[src/rtl/key_step_counter_if.sv]
// rtl/key_step_counter_if.sv - key inputs and count outputs of key_step_counter
interface key_step_counter_if #(
    parameter int CNT_WIDTH = 4
);
    logic                 key_up_n;
    logic                 key_down_n;
    logic                 key_clr_n;
    logic [2:0]           key_state;
    logic [2:0]           key_pulse;
    logic [CNT_WIDTH-1:0] cnt_out;
    logic                 cnt_wrap;

    modport master (
        output key_up_n, key_down_n, key_clr_n,
        input  key_state, key_pulse, cnt_out, cnt_wrap
    );

    modport slave (
        input  key_up_n, key_down_n, key_clr_n,
        output key_state, key_pulse, cnt_out, cnt_wrap
    );
endinterface

[src/rtl/key_step_counter.sv]
// rtl/key_step_counter.sv - debounced up/down/clear keys with auto-repeat driving a wrapping count
module key_step_counter #(
    parameter int DEBOUNCE_CYCLES = 250000,
    parameter int HOLD_CYCLES     = 12500000,
    parameter int REPEAT_CYCLES   = 2500000,
    parameter int CNT_WIDTH       = 4,
    parameter int CNT_MAX         = 15
) (
    input  logic               clk_in,
    input  logic               rst_n_in,
    key_step_counter_if.slave  bus
);
    localparam int DW   = $clog2(DEBOUNCE_CYCLES + 1);
    localparam int TMAX = (HOLD_CYCLES > REPEAT_CYCLES) ? HOLD_CYCLES : REPEAT_CYCLES;
    localparam int TW   = $clog2(TMAX + 1);

    typedef enum logic [1:0] {
        IDLE   = 2'd0,
        HOLD   = 2'd1,
        REPEAT = 2'd2
    } rep_state_t;

    logic [2:0]           w_raw;
    logic [2:0]           r_sync1;
    logic [2:0]           r_sync2;
    logic [2:0]           r_st;
    logic [DW-1:0]        r_db_cnt [3];
    logic [2:0]           r_pulse;
    rep_state_t           r_state [2];
    rep_state_t           w_state_next [2];
    logic [TW-1:0]        r_timer [2];
    logic [TW-1:0]        w_timer_next [2];
    logic [1:0]           w_rep;
    logic                 w_inc;
    logic                 w_dec;
    logic [CNT_WIDTH-1:0] r_cnt;
    logic                 r_wrap;

    assign w_raw = {bus.key_clr_n, bus.key_down_n, bus.key_up_n};

    // Two-flop synchroniser, then a per-key counter that only accepts a
    // level after DEBOUNCE_CYCLES consecutive disagreeing samples.
    always_ff @(posedge clk_in or negedge rst_n_in) begin
        if (!rst_n_in) begin
            r_sync1 <= '1;
            r_sync2 <= '1;
            r_st    <= '1;
            r_pulse <= '0;
            for (int i = 0; i < 3; i++) begin
                r_db_cnt[i] <= '0;
            end
        end else begin
            r_sync1 <= w_raw;
            r_sync2 <= r_sync1;
            r_pulse <= '0;
            for (int i = 0; i < 3; i++) begin
                if (r_sync2[i] == r_st[i]) begin
                    r_db_cnt[i] <= '0;
                end else if (r_db_cnt[i] == DW'(DEBOUNCE_CYCLES - 1)) begin
                    r_st[i]     <= r_sync2[i];
                    r_db_cnt[i] <= '0;
                    r_pulse[i]  <= ~r_sync2[i];
                end else begin
                    r_db_cnt[i] <= r_db_cnt[i] + 1'b1;
                end
            end
        end
    end

    always_ff @(posedge clk_in or negedge rst_n_in) begin
        if (!rst_n_in) begin
            for (int j = 0; j < 2; j++) begin
                r_state[j] <= IDLE;
                r_timer[j] <= '0;
            end
        end else begin
            for (int j = 0; j < 2; j++) begin
                r_state[j] <= w_state_next[j];
                r_timer[j] <= w_timer_next[j];
            end
        end
    end

    // Index 0 is the up key, index 1 the down key; a step is raised in the
    // cycle the timer reaches its terminal value.
    always_comb begin
        w_rep = '0;
        for (int j = 0; j < 2; j++) begin
            w_state_next[j] = r_state[j];
            w_timer_next[j] = r_timer[j];
            case (r_state[j])
                IDLE: begin
                    if (r_pulse[j]) begin
                        w_state_next[j] = HOLD;
                        w_timer_next[j] = '0;
                    end
                end
                HOLD: begin
                    if (r_st[j]) begin
                        w_state_next[j] = IDLE;
                        w_timer_next[j] = '0;
                    end else if (r_timer[j] == TW'(HOLD_CYCLES - 1)) begin
                        w_rep[j]        = 1'b1;
                        w_state_next[j] = REPEAT;
                        w_timer_next[j] = '0;
                    end else begin
                        w_timer_next[j] = r_timer[j] + 1'b1;
                    end
                end
                REPEAT: begin
                    if (r_st[j]) begin
                        w_state_next[j] = IDLE;
                        w_timer_next[j] = '0;
                    end else if (r_timer[j] == TW'(REPEAT_CYCLES - 1)) begin
                        w_rep[j]        = 1'b1;
                        w_timer_next[j] = '0;
                    end else begin
                        w_timer_next[j] = r_timer[j] + 1'b1;
                    end
                end
                default: begin
                    w_state_next[j] = IDLE;
                    w_timer_next[j] = '0;
                end
            endcase
        end
    end

    assign w_inc = r_pulse[0] | w_rep[0];
    assign w_dec = r_pulse[1] | w_rep[1];

    // Clear wins over everything; simultaneous up and down cancel out.
    always_ff @(posedge clk_in or negedge rst_n_in) begin
        if (!rst_n_in) begin
            r_cnt  <= '0;
            r_wrap <= 1'b0;
        end else begin
            r_wrap <= 1'b0;
            if (r_pulse[2]) begin
                r_cnt <= '0;
            end else if (w_inc && w_dec) begin
                r_cnt <= r_cnt;
            end else if (w_inc) begin
                if (r_cnt == CNT_WIDTH'(CNT_MAX)) begin
                    r_cnt  <= '0;
                    r_wrap <= 1'b1;
                end else begin
                    r_cnt <= r_cnt + 1'b1;
                end
            end else if (w_dec) begin
                if (r_cnt == '0) begin
                    r_cnt  <= CNT_WIDTH'(CNT_MAX);
                    r_wrap <= 1'b1;
                end else begin
                    r_cnt <= r_cnt - 1'b1;
                end
            end
        end
    end

    assign bus.key_state = ~r_st;
    assign bus.key_pulse = r_pulse;
    assign bus.cnt_out   = r_cnt;
    assign bus.cnt_wrap  = r_wrap;
endmodule

[src/flat_wrapper.sv]
// flat-port wrapper written by rule: the top's interface ports become plain ports
module key_step_counter_flat 
#(
    parameter int DEBOUNCE_CYCLES = 250000,
    parameter int HOLD_CYCLES     = 12500000,
    parameter int REPEAT_CYCLES   = 2500000,
    parameter int CNT_WIDTH       = 4,
    parameter int CNT_MAX         = 15
)
  (clk_in, rst_n_in, bus_key_up_n, bus_key_down_n, bus_key_clr_n, bus_key_state, bus_key_pulse, bus_cnt_out, bus_cnt_wrap);
  key_step_counter_if #(.CNT_WIDTH(CNT_WIDTH)) bus_i ();
  input  logic clk_in;
  input  logic rst_n_in;
  input wire logic [$bits(bus_i.key_up_n)-1:0] bus_key_up_n;
  input wire logic [$bits(bus_i.key_down_n)-1:0] bus_key_down_n;
  input wire logic [$bits(bus_i.key_clr_n)-1:0] bus_key_clr_n;
  output wire logic [$bits(bus_i.key_state)-1:0] bus_key_state;
  output wire logic [$bits(bus_i.key_pulse)-1:0] bus_key_pulse;
  output wire logic [$bits(bus_i.cnt_out)-1:0] bus_cnt_out;
  output wire logic [$bits(bus_i.cnt_wrap)-1:0] bus_cnt_wrap;
  assign bus_i.key_up_n = bus_key_up_n;
  assign bus_i.key_down_n = bus_key_down_n;
  assign bus_i.key_clr_n = bus_key_clr_n;
  assign bus_key_state = bus_i.key_state;
  assign bus_key_pulse = bus_i.key_pulse;
  assign bus_cnt_out = bus_i.cnt_out;
  assign bus_cnt_wrap = bus_i.cnt_wrap;
  key_step_counter #(.DEBOUNCE_CYCLES(DEBOUNCE_CYCLES), .HOLD_CYCLES(HOLD_CYCLES), .REPEAT_CYCLES(REPEAT_CYCLES), .CNT_WIDTH(CNT_WIDTH), .CNT_MAX(CNT_MAX)) u_core (.clk_in(clk_in), .rst_n_in(rst_n_in), .bus(bus_i));
endmodule
[config.mk]
export PLATFORM = ihp-sg13g2
export DESIGN_NAME = key_step_counter_flat
export DESIGN_NICKNAME = d
export VERILOG_FILES = /design/src/rtl/key_step_counter_if.sv /design/src/rtl/key_step_counter.sv /design/src/flat_wrapper.sv
export SDC_FILE = /design/constraint.sdc
export NUM_CORES = 1
export LEC_CHECK = 0
export ABC_AREA = 0
export BUFFER_PORTS_ARGS = -buffer_cell sg13g2_buf_2
export CAP_MARGIN = 20
export CORE_MARGIN = 24
export CORE_UTILIZATION = 55
export CTS_BUF_LIST = sg13g2_buf_16
export CTS_CLUSTER_SIZE = 8
export DETAILED_ROUTE_END_ITERATION = 6
export PLACE_DENSITY_LB_ADDON = 0.15
export SYNTH_ARGS = -nofsm -noshare
export SYNTH_HDL_FRONTEND = slang
export SYNTH_SLANG_ARGS = --single-unit
[constraint.sdc]
create_clock -name clk_in -period 1.3 [get_ports clk_in]
set_input_delay 0.325 -clock clk_in [delete_from_list [all_inputs] [get_ports clk_in]]
set_output_delay 0.325 -clock clk_in [all_outputs]
set_load 0.1 [all_outputs]
==> results of run 1 <==
==> through the flow <==
stage	hold slack (ns)	instances
after global routing	0.128	855
after detailed placement	0.185	762
final	0.150	855
after global placement	0.186	762
after floorplan	0.184	685
after CTS	0.130	823
==> cells in the final DEF, fill, tap and decap left out, types with 31 or more instances in the layout <==
cell | Yosys | routed
inv_1 | 31 | 37
nand3_1 | 34 | 34
nand2_1 | 46 | 44
nand4_1 | 31 | 31
dfrbpq_1 | 123 | 103
nor2_1 | 115 | 113
buf_1 | 19 | 109
buf_2 | 8 | 32
xor2_1 | 48 | 48
buf_16 | 0 | 49
xnor2_1 | 47 | 47
==> path summary, 6_finish.rpt <==
| path | from | end | depth (start not counted) |
|---|---|---|---|
| setup reg to reg | u_core.r_timer[29] | u_core.bus.cnt_out[2] | 7 |
| hold / removal | bus_key_clr_n | u_core.r_sync1[2] | 2 |
| hold reg to reg | u_core.r_sync1[1] | u_core.r_sync2[1] | 0 |
| min in group asynchronous | rst_n_in | u_core.r_db_cnt[46] | 1 |
| setup / recovery | u_core.r_timer[29] | u_core.bus.cnt_out[2] | 7 |
| max in group asynchronous | rst_n_in | u_core.bus.key_pulse[0] | 3 |
==> registers in the layout, indices dropped and copies added (netlist names) <==
signal                count
u_core.bus.key_pulse      3
u_core.bus.cnt_wrap       1
u_core.r_sync2            3
u_core.r_db_cnt          54
u_core.bus.cnt_out        4
u_core.r_timer           48
u_core.r_st               3
u_core.r_sync1            3
u_core.r_state            4
==> power by group through the flow <==
stage                     combinational, mW  clock (mW)  sequential, mW
after global routing                  0.143        7.48            5.18
after floorplan                      0.0348           0            5.21
final                                 0.130        7.22            5.18
after detailed placement              0.130           0            5.21
after global placement                0.126           0            5.21
after CTS                             0.131        7.27            5.18
==> per-layer routing <==
metal	global-route usage	wire (microns)	up-vias	part of all wire
Metal1	-	-	2722	-
Metal2	0.182	11000	2362	0.56
Metal3	0.113	8320	84	0.42
Metal4	0	448	4	0.023
Metal5	0	11	-	0.00056
==> cell type report <==
cell class / instances / area (sq um)
clock buffers: 49 / 2220
fillers: 882 / 5930
clock inverters: 6 / 32.7
repair buffers: 154 / 1320
inverters: 31 / 169
flip-flops and latches: 123 / 6060
multi-input cells: 492 / 5220
==> synthesized netlist by cell type <==
library cell / count / share of area
and2_1: 17 / 0.013
nand2b_2: 1 / 0.0012
nor2b_1: 7 / 0.0054
nand2_1: 46 / 0.028
and3_1: 10 / 0.011
nor3_2: 5 / 0.0070
a21oi_2: 2 / 0.0025
or4_1: 5 / 0.0062
buf_2: 8 / 0.0062
or2_2: 1 / 0.00093
xnor2_1: 47 / 0.058
xor2_1: 48 / 0.059
buf_1: 19 / 0.012
or2_1: 13 / 0.010
mux2_1: 5 / 0.0077
buf_8: 7 / 0.014
o21ai_1: 20 / 0.015
nand2b_1: 11 / 0.0085
nor4_2: 7 / 0.013
buf_4: 5 / 0.0062
and4_1: 6 / 0.0074
nand4_1: 31 / 0.029
or3_1: 3 / 0.0032
a21o_1: 9 / 0.0097
nor3_1: 20 / 0.015
inv_1: 31 / 0.014
nor2_1: 115 / 0.071
and2_2: 1 / 0.00093
nand3_1: 34 / 0.026
a21oi_1: 15 / 0.012
a22oi_1: 3 / 0.0028
dfrbpq_1: 123 / 0.51
nor4_1: 10 / 0.0093
==> logic make-up (layout without fill, tap and decap cells) <==
kind of cell              count (synthesis)  in the layout  synth area share
muxes                                     5              5           0.00773
DFF                                     123            123             0.513
and+or+nand+nor                         343            343             0.267
buffers and inverters                    70            240            0.0525
AOI/OAI and AO/OA                        49             49            0.0420
xor gates and xnor gates                 95             95             0.117
==> repair_timing <==
action | in CTS | in global routing
setup endpoints to repair | 20 | 55
pin swaps | 10 | 47
resized for setup | 2 | 43
setup buffers | 6 | 33
endpoints found under the hold margin | 0 | 0
==> critical path, stage by stage, from the launching register on <==
cell and delay [ns]:
dfrbpq_1 0.17, buf_2 0.09, or2_1 0.13, or4_1 0.23, nor3_2 0.16, a21oi_2 0.13, a22oi_1 0.11, mux2_1 0.18
==> out/qor.yml, run 1 <==
clock_network:
  cts_tree: "built"
  numClockSinks: 123
  clk_latency_ns: 0.28
  cts_root_buffer: "buf_16"
  ctsHoldBuffers: 0
  cts.htree.levels: 5
  clkTransAtPathRegs_ns: 0.02
  numCtsBuffers: 49
  clock_path_buffers: 3
global_route:
  grt-ovfl-total: 0
  grt_max_degree: 17
  grt_antenna_before_repair: 0
  grt_usage: 0.0717
  grt_pass1_vias: 5195
  grt_pass1_wl_microns: 31800
pwr:
  clock_power_share: 0.576
  p_sw_mw: 1.86
  p_total_mw: 12.5
  power_leakage_nw: 498
  peakVddDrop_v: 0.00753
  power_frac_comb: 0.010
  switching_share: 0.148
  powerDensity_nw_per_um2: 833
  intPower_mw: 10.7
  power_frac_seq: 0.413
placement:
  io_buffers: 15
  pre_cts_ws_ns: -0.0539
  hpwl_microns: 13400
  place_area_sq_um: 12300
  finalWeightedCongestion: 0.475
critical_path:
  critPathMaxFanout: 4
  critPathRequiredTime_ns: 1.46
  endpoint_kind: "register"
  start_kind: "register"
  reg2reg_setup_slack_ns: -0.01
  crit_type: "register to register"
  arrival_ns: 1.47
drt:
  drt_pass1_iterations: 6
  route.detailed.drc: 0
  vias_per_cell: 6.05
  wl_per_cell_microns: 23.1
  drt-total-wl_microns: 19800
  dr.first_iter.drc_count: 247
  vias: 5172
  postRouteAntennaNets: 0
floorplan:
  die_width_microns: 194
  core_sq_um: 21000
  start_util: 0.560
  row_count: 38
  tapCellCount: 0
  num_io_pins: 16
  dieHeight_microns: 194
  die-area_sq_um: 37700
timing:
  rsz0062_at_grt: "true"
  worst_pin_slew_ns: 0.322
  max_freq_ghz: 0.762
  finalHoldViolCount: 0
  fin_crit_sh: 1.01
  clock_skew_ns: 0.00364
  setup_viol_count_final: 2
  layout_min_cycle_time_ns: 1.31
  slew_headroom: 0.871
  final.setup.tns_ns: -0.0187
  fanout_violations: 1
  drv_slew: 0
  setup_ws_ns: -0.0127
final_layout:
  antenna_cells: 0
  layout.nets: 856
  final_area_sq_um: 15000
  drive_gt1_frac: 0.180
  final_core_util: 0.717
  syn_to_final_growth_pct: 28.0
synthesis:
  netlist_instances: 685
  synth_area_per_cell_sq_um: 17.1
  syn_area_sq_um: 11700
  yosys_warnings: 1
  ys_ff_latch: 123
  ys_types: 33
  syn_nets: 690
  yosysSeqAreaShare: 0.513
min_path:
  hold_class: "input pin to register"
job:
  maxCapViolCount: 0
status:
  failed_checks: "fanout limit, setup timing"
  status: "finished with violations"
No activity file was read; power rests on OpenSTA's default activity.
==> run 2: changes to the inputs <==
Settings changed: CELL_PAD_IN_SITES_DETAIL_PLACEMENT set to 1, CELL_PAD_IN_SITES_GLOBAL_PLACEMENT set to 2, CORE_UTILIZATION 55 to 39, REMOVE_ABC_BUFFERS set to 1.
==> out/qor.yml, run 2 (synthesis gave the netlist of run 1 again) <==
status:
  status: "finished with violations"
  failed_checks: "fanout limit, setup timing"
global_route:
  grt_util_metal2: 0.157  # -0.0252
  use_metal3: 0.0927  # -0.0199
  metal4_usage: 0.00153  # +0.00153
  grt_antenna_before_repair: 0  # unchanged
  grt_usage: 0.0609  # -0.0108
  grt_pass1_wl_microns: 35100  # +10%
  grt_busiest_layer: "Metal2"
  grt-ovfl-total: 0  # unchanged
  grt_pass1_vias: 5625  # +8.3%
  grt_max_degree: 17  # unchanged
clock_network:
  clock_path_buffers: 3  # unchanged
  numCtsBuffers: 49  # unchanged
  cts_root_buffer: "buf_16"
  cts.htree.levels: 5  # unchanged
  cts_tree: "built"
  clkTransAtPathRegs_ns: 0.02  # about the same
  clk_latency_ns: 0.29  # about the same
  numClockSinks: 123  # unchanged
timing:
  worst_pin_slew_ns: 0.302  # -0.0200 ns
  drv_slew: 0  # unchanged
  clock_skew_ns: 0.00577  # +0.00212 ns
  fanout_violations: 1  # unchanged
  rsz0062_at_grt: "true"
  final.setup.tns_ns: -0.0116  # +0.00708 ns
  fin_crit_sh: 1.01  # -0.00466
  finalHoldViolCount: 0  # unchanged
  layout_min_cycle_time_ns: 1.31  # -0.00606 ns
  max_freq_ghz: 0.765  # +0.46%
  slew_headroom: 0.879  # +0.00799
  setup_viol_count_final: 4  # +2
  setup_ws_ns: -0.00667  # +0.00606 ns
floorplan:
  dieHeight_microns: 222  # +14%
  tapCellCount: 0  # unchanged
  core_sq_um: 29500  # +41%
  num_io_pins: 16  # unchanged
  die-area_sq_um: 49100  # +30%
  die_width_microns: 222  # +14%
  row_count: 45  # +18%
  start_util: 0.398  # -0.162
final_layout:
  largest-register: "u_core.r_db_cnt"
  fillers: 1884  # +110%
  largestRegisters: "u_core.r_db_cnt (54), u_core.r_timer (48)"
  antenna_cells: 0  # unchanged
  layout_commonest_cell: "buf_1"
  multi_input_area_sq_um: 5260  # +0.80%
  seqCellArea_sq_um: 6070  # +0.12%
  drive_gt1_frac: 0.199  # +0.0190
  largest_register_ffs: 54  # unchanged
  final_area_sq_um: 15300  # +1.6%
  final_cell_mix: "buf_1 (128), nor2_1 (109), dfrbpq_1 (99)"
  syn_to_final_growth_pct: 30.1
  fin_cells: 879  # +2.8%
  layout.nets: 881  # +2.9%
placement:
  pre_cts_ws_ns: -0.0773  # -0.0234 ns
  dpl.cell_count: 784  # +2.9%
  io_buffers: 15  # unchanged
  place_area_sq_um: 12400  # +0.89%
  hpwl_microns: 15800  # +18%
  finalWeightedCongestion: 0.452  # -4.9%
drt:
  drt-total-wl_microns: 22200  # +12%
  dr.first_iter.drc_count: 203  # -18%
  wl_per_cell_microns: 25.3  # +9.3%
  wl_metal4_microns: 557  # +24%
  metal2Wirelength_microns: 12700  # +15%
  postRouteAntennaNets: 0  # unchanged
  vias: 5197  # +0.48%
  vias_per_cell: 5.91  # -2.3%
  drt_pass1_iterations: 4  # -2
  route.detailed.drc: 0  # unchanged
  routed-wl-metal3_microns: 8980  # +7.9%
critical_path:
  endpoint_kind: "register"
  critPathMaxFanout: 2  # -2
  arrival_ns: 1.47  # about the same
  critPathRequiredTime_ns: 1.46  # about the same
  crit_type: "register to register"
  start_kind: "register"
pwr:
  power_leakage_nw: 924  # +85%
  powerDensity_nw_per_um2: 819  # -1.7%
  p_total_mw: 12.5  # -0.17%
  peakVddDrop_v: 0.0259  # +240%
job:
  maxCapViolCount: 0  # unchanged
min_path:
  hold_class: "input pin to register"
[run 2: worst max-delay path, stage by stage (launching register included)]
cell,delay (ns)
dfrbpq_2,0.19
buf_1,0.09
and4_1,0.18
nand4_1,0.18
nor4_2,0.21
nand3_1,0.15
xor2_1,0.13
nor2_1,0.06
[run 2: per-stage QoR]
stage / hold slack, ns / utilization
6_report: 0.149 / 0.518
5_1_grt: 0.122 / 0.518
4_1_cts: 0.125 / 0.504
3_5_place_dp: 0.187 / 0.421
3_3_place_gp: 0.188 / 0.421
2_1_floorplan: 0.184 / -
[run 2: what timing repair did]
action                     in CTS  in global routing
pin swaps                      11                 53
hold buffers                    0                  0
setup endpoints to repair      31                 61
setup buffers                  15                 26
resized for setup              12                 68
[run 2: power by group]
group,total [mW],switching [mW],internal (mW)
registers,5.18,0.0136,5.17
logic,0.130,0.0881,0.0421
clock network,7.20,1.74,5.46
total,12.5,1.84,10.7
[run 2: worst paths after layout]
| kind | endpoint | startpoint | slack (ns) | cells after the start |
|---|---|---|---|---|
| max in group asynchronous | u_core.r_db_cnt[21] | rst_n_in | 0.59 | 3 |
| worst min register to register | u_core.r_sync2[0] | u_core.r_sync1[0] | 0.19 | 0 |
| worst max register to register | u_core.r_timer[47] | u_core.r_timer[36] | -0.007 | 7 |
| worst min-delay path | u_core.r_sync1[2] | bus_key_clr_n | 0.15 | 2 |
| worst max-delay path | u_core.r_timer[47] | u_core.r_timer[36] | -0.007 | 7 |
| min in group asynchronous | u_core.r_timer[27] | rst_n_in | 0.37 | 2 |
[run 2: final cells by class]
| type | instances | share of cell area |
|---|---|---|
| sequential | 123 | 0.397 |
| timing repair buffer | 179 | 0.0996 |
| clock inverter | 5 | 0.00178 |
| multi-input combinational | 492 | 0.345 |
| inverter | 31 | 0.0110 |
| clock buffer | 49 | 0.146 |
[run 2: routing by layer]
metal,part of all wire,vias to the layer above
Metal1,-,2768
Metal4,0.025,2
Metal2,0.57,2361
Metal5,0.00013,-
Metal3,0.40,66
==> run 3: changes to the inputs <==
Settings changed: CORE_UTILIZATION 39 to 43.
Clock period 1.3 ns to 1.37 ns, I/O delays scaled along.
==> out/qor.yml, run 3 (synthesis gave the netlist of run 1 again) <==
status:
  status: "finished with violations"
  failed_checks: "fanout limit"
critical_path:
  crit_end: "u_core.bus.cnt_out[1]"
  arrival_ns: 1.49  # +0.02 ns
  r2r.worst_path.cells: 8  # +1
  worst-path-stages: 8  # +1
  r2r-start: "u_core.r_timer[18]"
  cp_top_family: "simple AND/OR/NAND/NOR gates"
  cp-startpoint: "u_core.r_timer[18]"
  start_kind: "register"
  worstPathCellList: "nand4_1, buf_1, nor4_2, a21o_1, a21oi_2, buf_2, o21ai_1, nand4_1"
  critPathMaxFanout: 3  # +1
  crit_slowest_cell: "nand4_1"
  cpPeakStageDelay_ns: 0.19  # -0.02 ns
  worst-path-buf-inv: 2  # +1
  reg2reg_setup_slack_ns: 0.02  # +0.03 ns
  reg2reg_to: "u_core.bus.cnt_out[1]"
  path_common_cell: "nand4_1"
  crit_type: "register to register"
  critPathRequiredTime_ns: 1.51  # +0.05 ns
  endpoint_kind: "register"
clock_network:
  clk_latency_ns: 0.29  # about the same
  cts.htree.levels: 5  # unchanged
  clkTransAtPathRegs_ns: 0.02  # about the same
  clock_path_buffers: 3  # unchanged
  numCtsBuffers: 49  # unchanged
  cts_root_buffer: "buf_16"
  numClockSinks: 123  # unchanged
  ctsHoldBuffers: 0  # unchanged
  cts_tree: "built"
timing:
  clock_skew_ns: 0.00340  # -0.00236 ns
  slew_headroom: 0.890  # +0.0102
  layout_min_cycle_time_ns: 1.35  # +0.0388 ns
  setup_viol_count_final: 0  # -4
  finalHoldViolCount: 0  # unchanged
  fanout_violations: 1  # unchanged
  max_freq_ghz: 0.743  # -2.9%
  worst_pin_slew_ns: 0.277  # -0.0255 ns
  rsz0062_at_grt: "true"
  final.setup.tns_ns: 0  # +0.0116 ns
  drv_slew: 0  # unchanged
  fin_crit_sh: 0.982  # -0.0231
global_route:
  grt_pass1_wl_microns: 33600  # -4.4%
  grt_pass1_vias: 5323  # -5.4%
  grt_antenna_before_repair: 0  # unchanged
  grt_max_degree: 17  # unchanged
  grt-ovfl-total: 0  # unchanged
  grt_usage: 0.0629  # +0.00199
final_layout:
  layout.nets: 833  # -5.4%
  drive_gt1_frac: 0.155  # -0.0439
  final_cell_mix: "nor2_1 (115), dfrbpq_1 (114), buf_1 (92)"
  fin_cells: 831  # -5.5%
  layout_commonest_cell: "nor2_1"
  antenna_cells: 0  # unchanged
  largest-register: "u_core.r_db_cnt"
  largest_register_ffs: 54  # unchanged
  syn_to_final_growth_pct: 25.3
  largestRegisters: "u_core.r_db_cnt (54), u_core.r_timer (48)"
floorplan:
  die_width_microns: 213  # -3.7%
  tapCellCount: 0  # unchanged
  num_io_pins: 16  # unchanged
  start_util: 0.437  # +0.0391
  core_sq_um: 26800  # -8.9%
  die-area_sq_um: 45500  # -7.3%
  dieHeight_microns: 213  # -3.7%
  row_count: 43  # -4.4%
drt:
  dr.first_iter.drc_count: 211  # +3.9%
  vias: 5029  # -3.2%
  drt_pass1_iterations: 6  # +2
  postRouteAntennaNets: 0  # unchanged
  route.detailed.drc: 0  # unchanged
  vias_per_cell: 6.05  # +2.4%
  drt-total-wl_microns: 21100  # -5.0%
  wl_per_cell_microns: 25.4  # +0.48%
job:
  maxCapViolCount: 0  # unchanged
pwr:
  powerDensity_nw_per_um2: 807  # -1.4%
  peakVddDrop_v: 0.00533  # -79%
  power_leakage_nw: 791  # -14%
  p_total_mw: 11.9  # -5.0%
min_path:
  hold_class: "input pin to register"
placement:
  io_buffers: 15  # unchanged
  finalWeightedCongestion: 0.462  # +2.1%
  dpl.cell_count: 757  # -3.4%
  hpwl_microns: 15200  # -4.1%
==> run 3: changes by cell type in the layout (fill, tap and decap cells not counted), moves of 6 or more <==
cell	previous run	this run
nor2_1	109	115
buf_1	128	92
buf_8	7	1
buf_2	39	32
dfrbpq_1	99	114
nor2_2	6	0
dfrbpq_2	24	9
==> run 3: timing repair <==
action                                 4_1_cts  5_1_grt
pin swaps                                    2       25
gates resized for setup                      2       26
setup endpoints to repair                    9       37
endpoints found under the hold margin        0        0
setup buffers                                1       19
==> run 3: final cells by class <==
cell class / instances / area [sq um]
Inverter: 31 / 169
Clock buffer: 49 / 2220
Sequential cell: 123 / 6040
Multi-Input combinational cell: 492 / 5180
Clock inverter: 5 / 27.2
Timing Repair Buffer: 131 / 1070
Fill cell: 1679 / 12100
==> run 3: where the power goes <==
part	internal [mW]	switching, mW	total (mW)
logic	0.0350	0.0762	0.111
clock network	5.18	1.67	6.85
registers	4.90	0.0177	4.92
==> run 3: worst min-delay path by stage <==
| stage | startpoint | endpoint | slack (ns) | depth (start not counted) |
|---|---|---|---|---|
| after detailed placement | u_core.r_sync1[0] | u_core.r_sync2[0] | 0.19 | 0 |
| after global routing | bus_key_clr_n | u_core.r_sync1[2] | 0.14 | 2 |
| after global placement | u_core.r_sync1[1] | u_core.r_sync2[1] | 0.19 | 0 |
| after CTS | bus_key_up_n | u_core.r_sync1[0] | 0.14 | 2 |
| final | bus_key_up_n | u_core.r_sync1[0] | 0.17 | 2 |
| after floorplan | u_core.r_sync1[0] | u_core.r_sync2[0] | 0.18 | 0 |
==> run 3: per-layer routing <==
layer,global-route usage,wire length [microns]
Metal2,0.162,11900
Metal3,0.0966,8930
Metal4,0,297
Metal5,0,0
==> run 3: stage by stage <==
step                hold slack, ns  utilization  setup slack, ns  cell area, sq um
floorplan                    0.184            -           -0.258             11300
global placement             0.187        0.454          0.00498             12200
detailed placement           0.189        0.454          -0.0208             12200
CTS                          0.140        0.539          0.00819             14500
global route                 0.140        0.548          -0.0627             14700
finish                       0.167        0.548           0.0246             14700
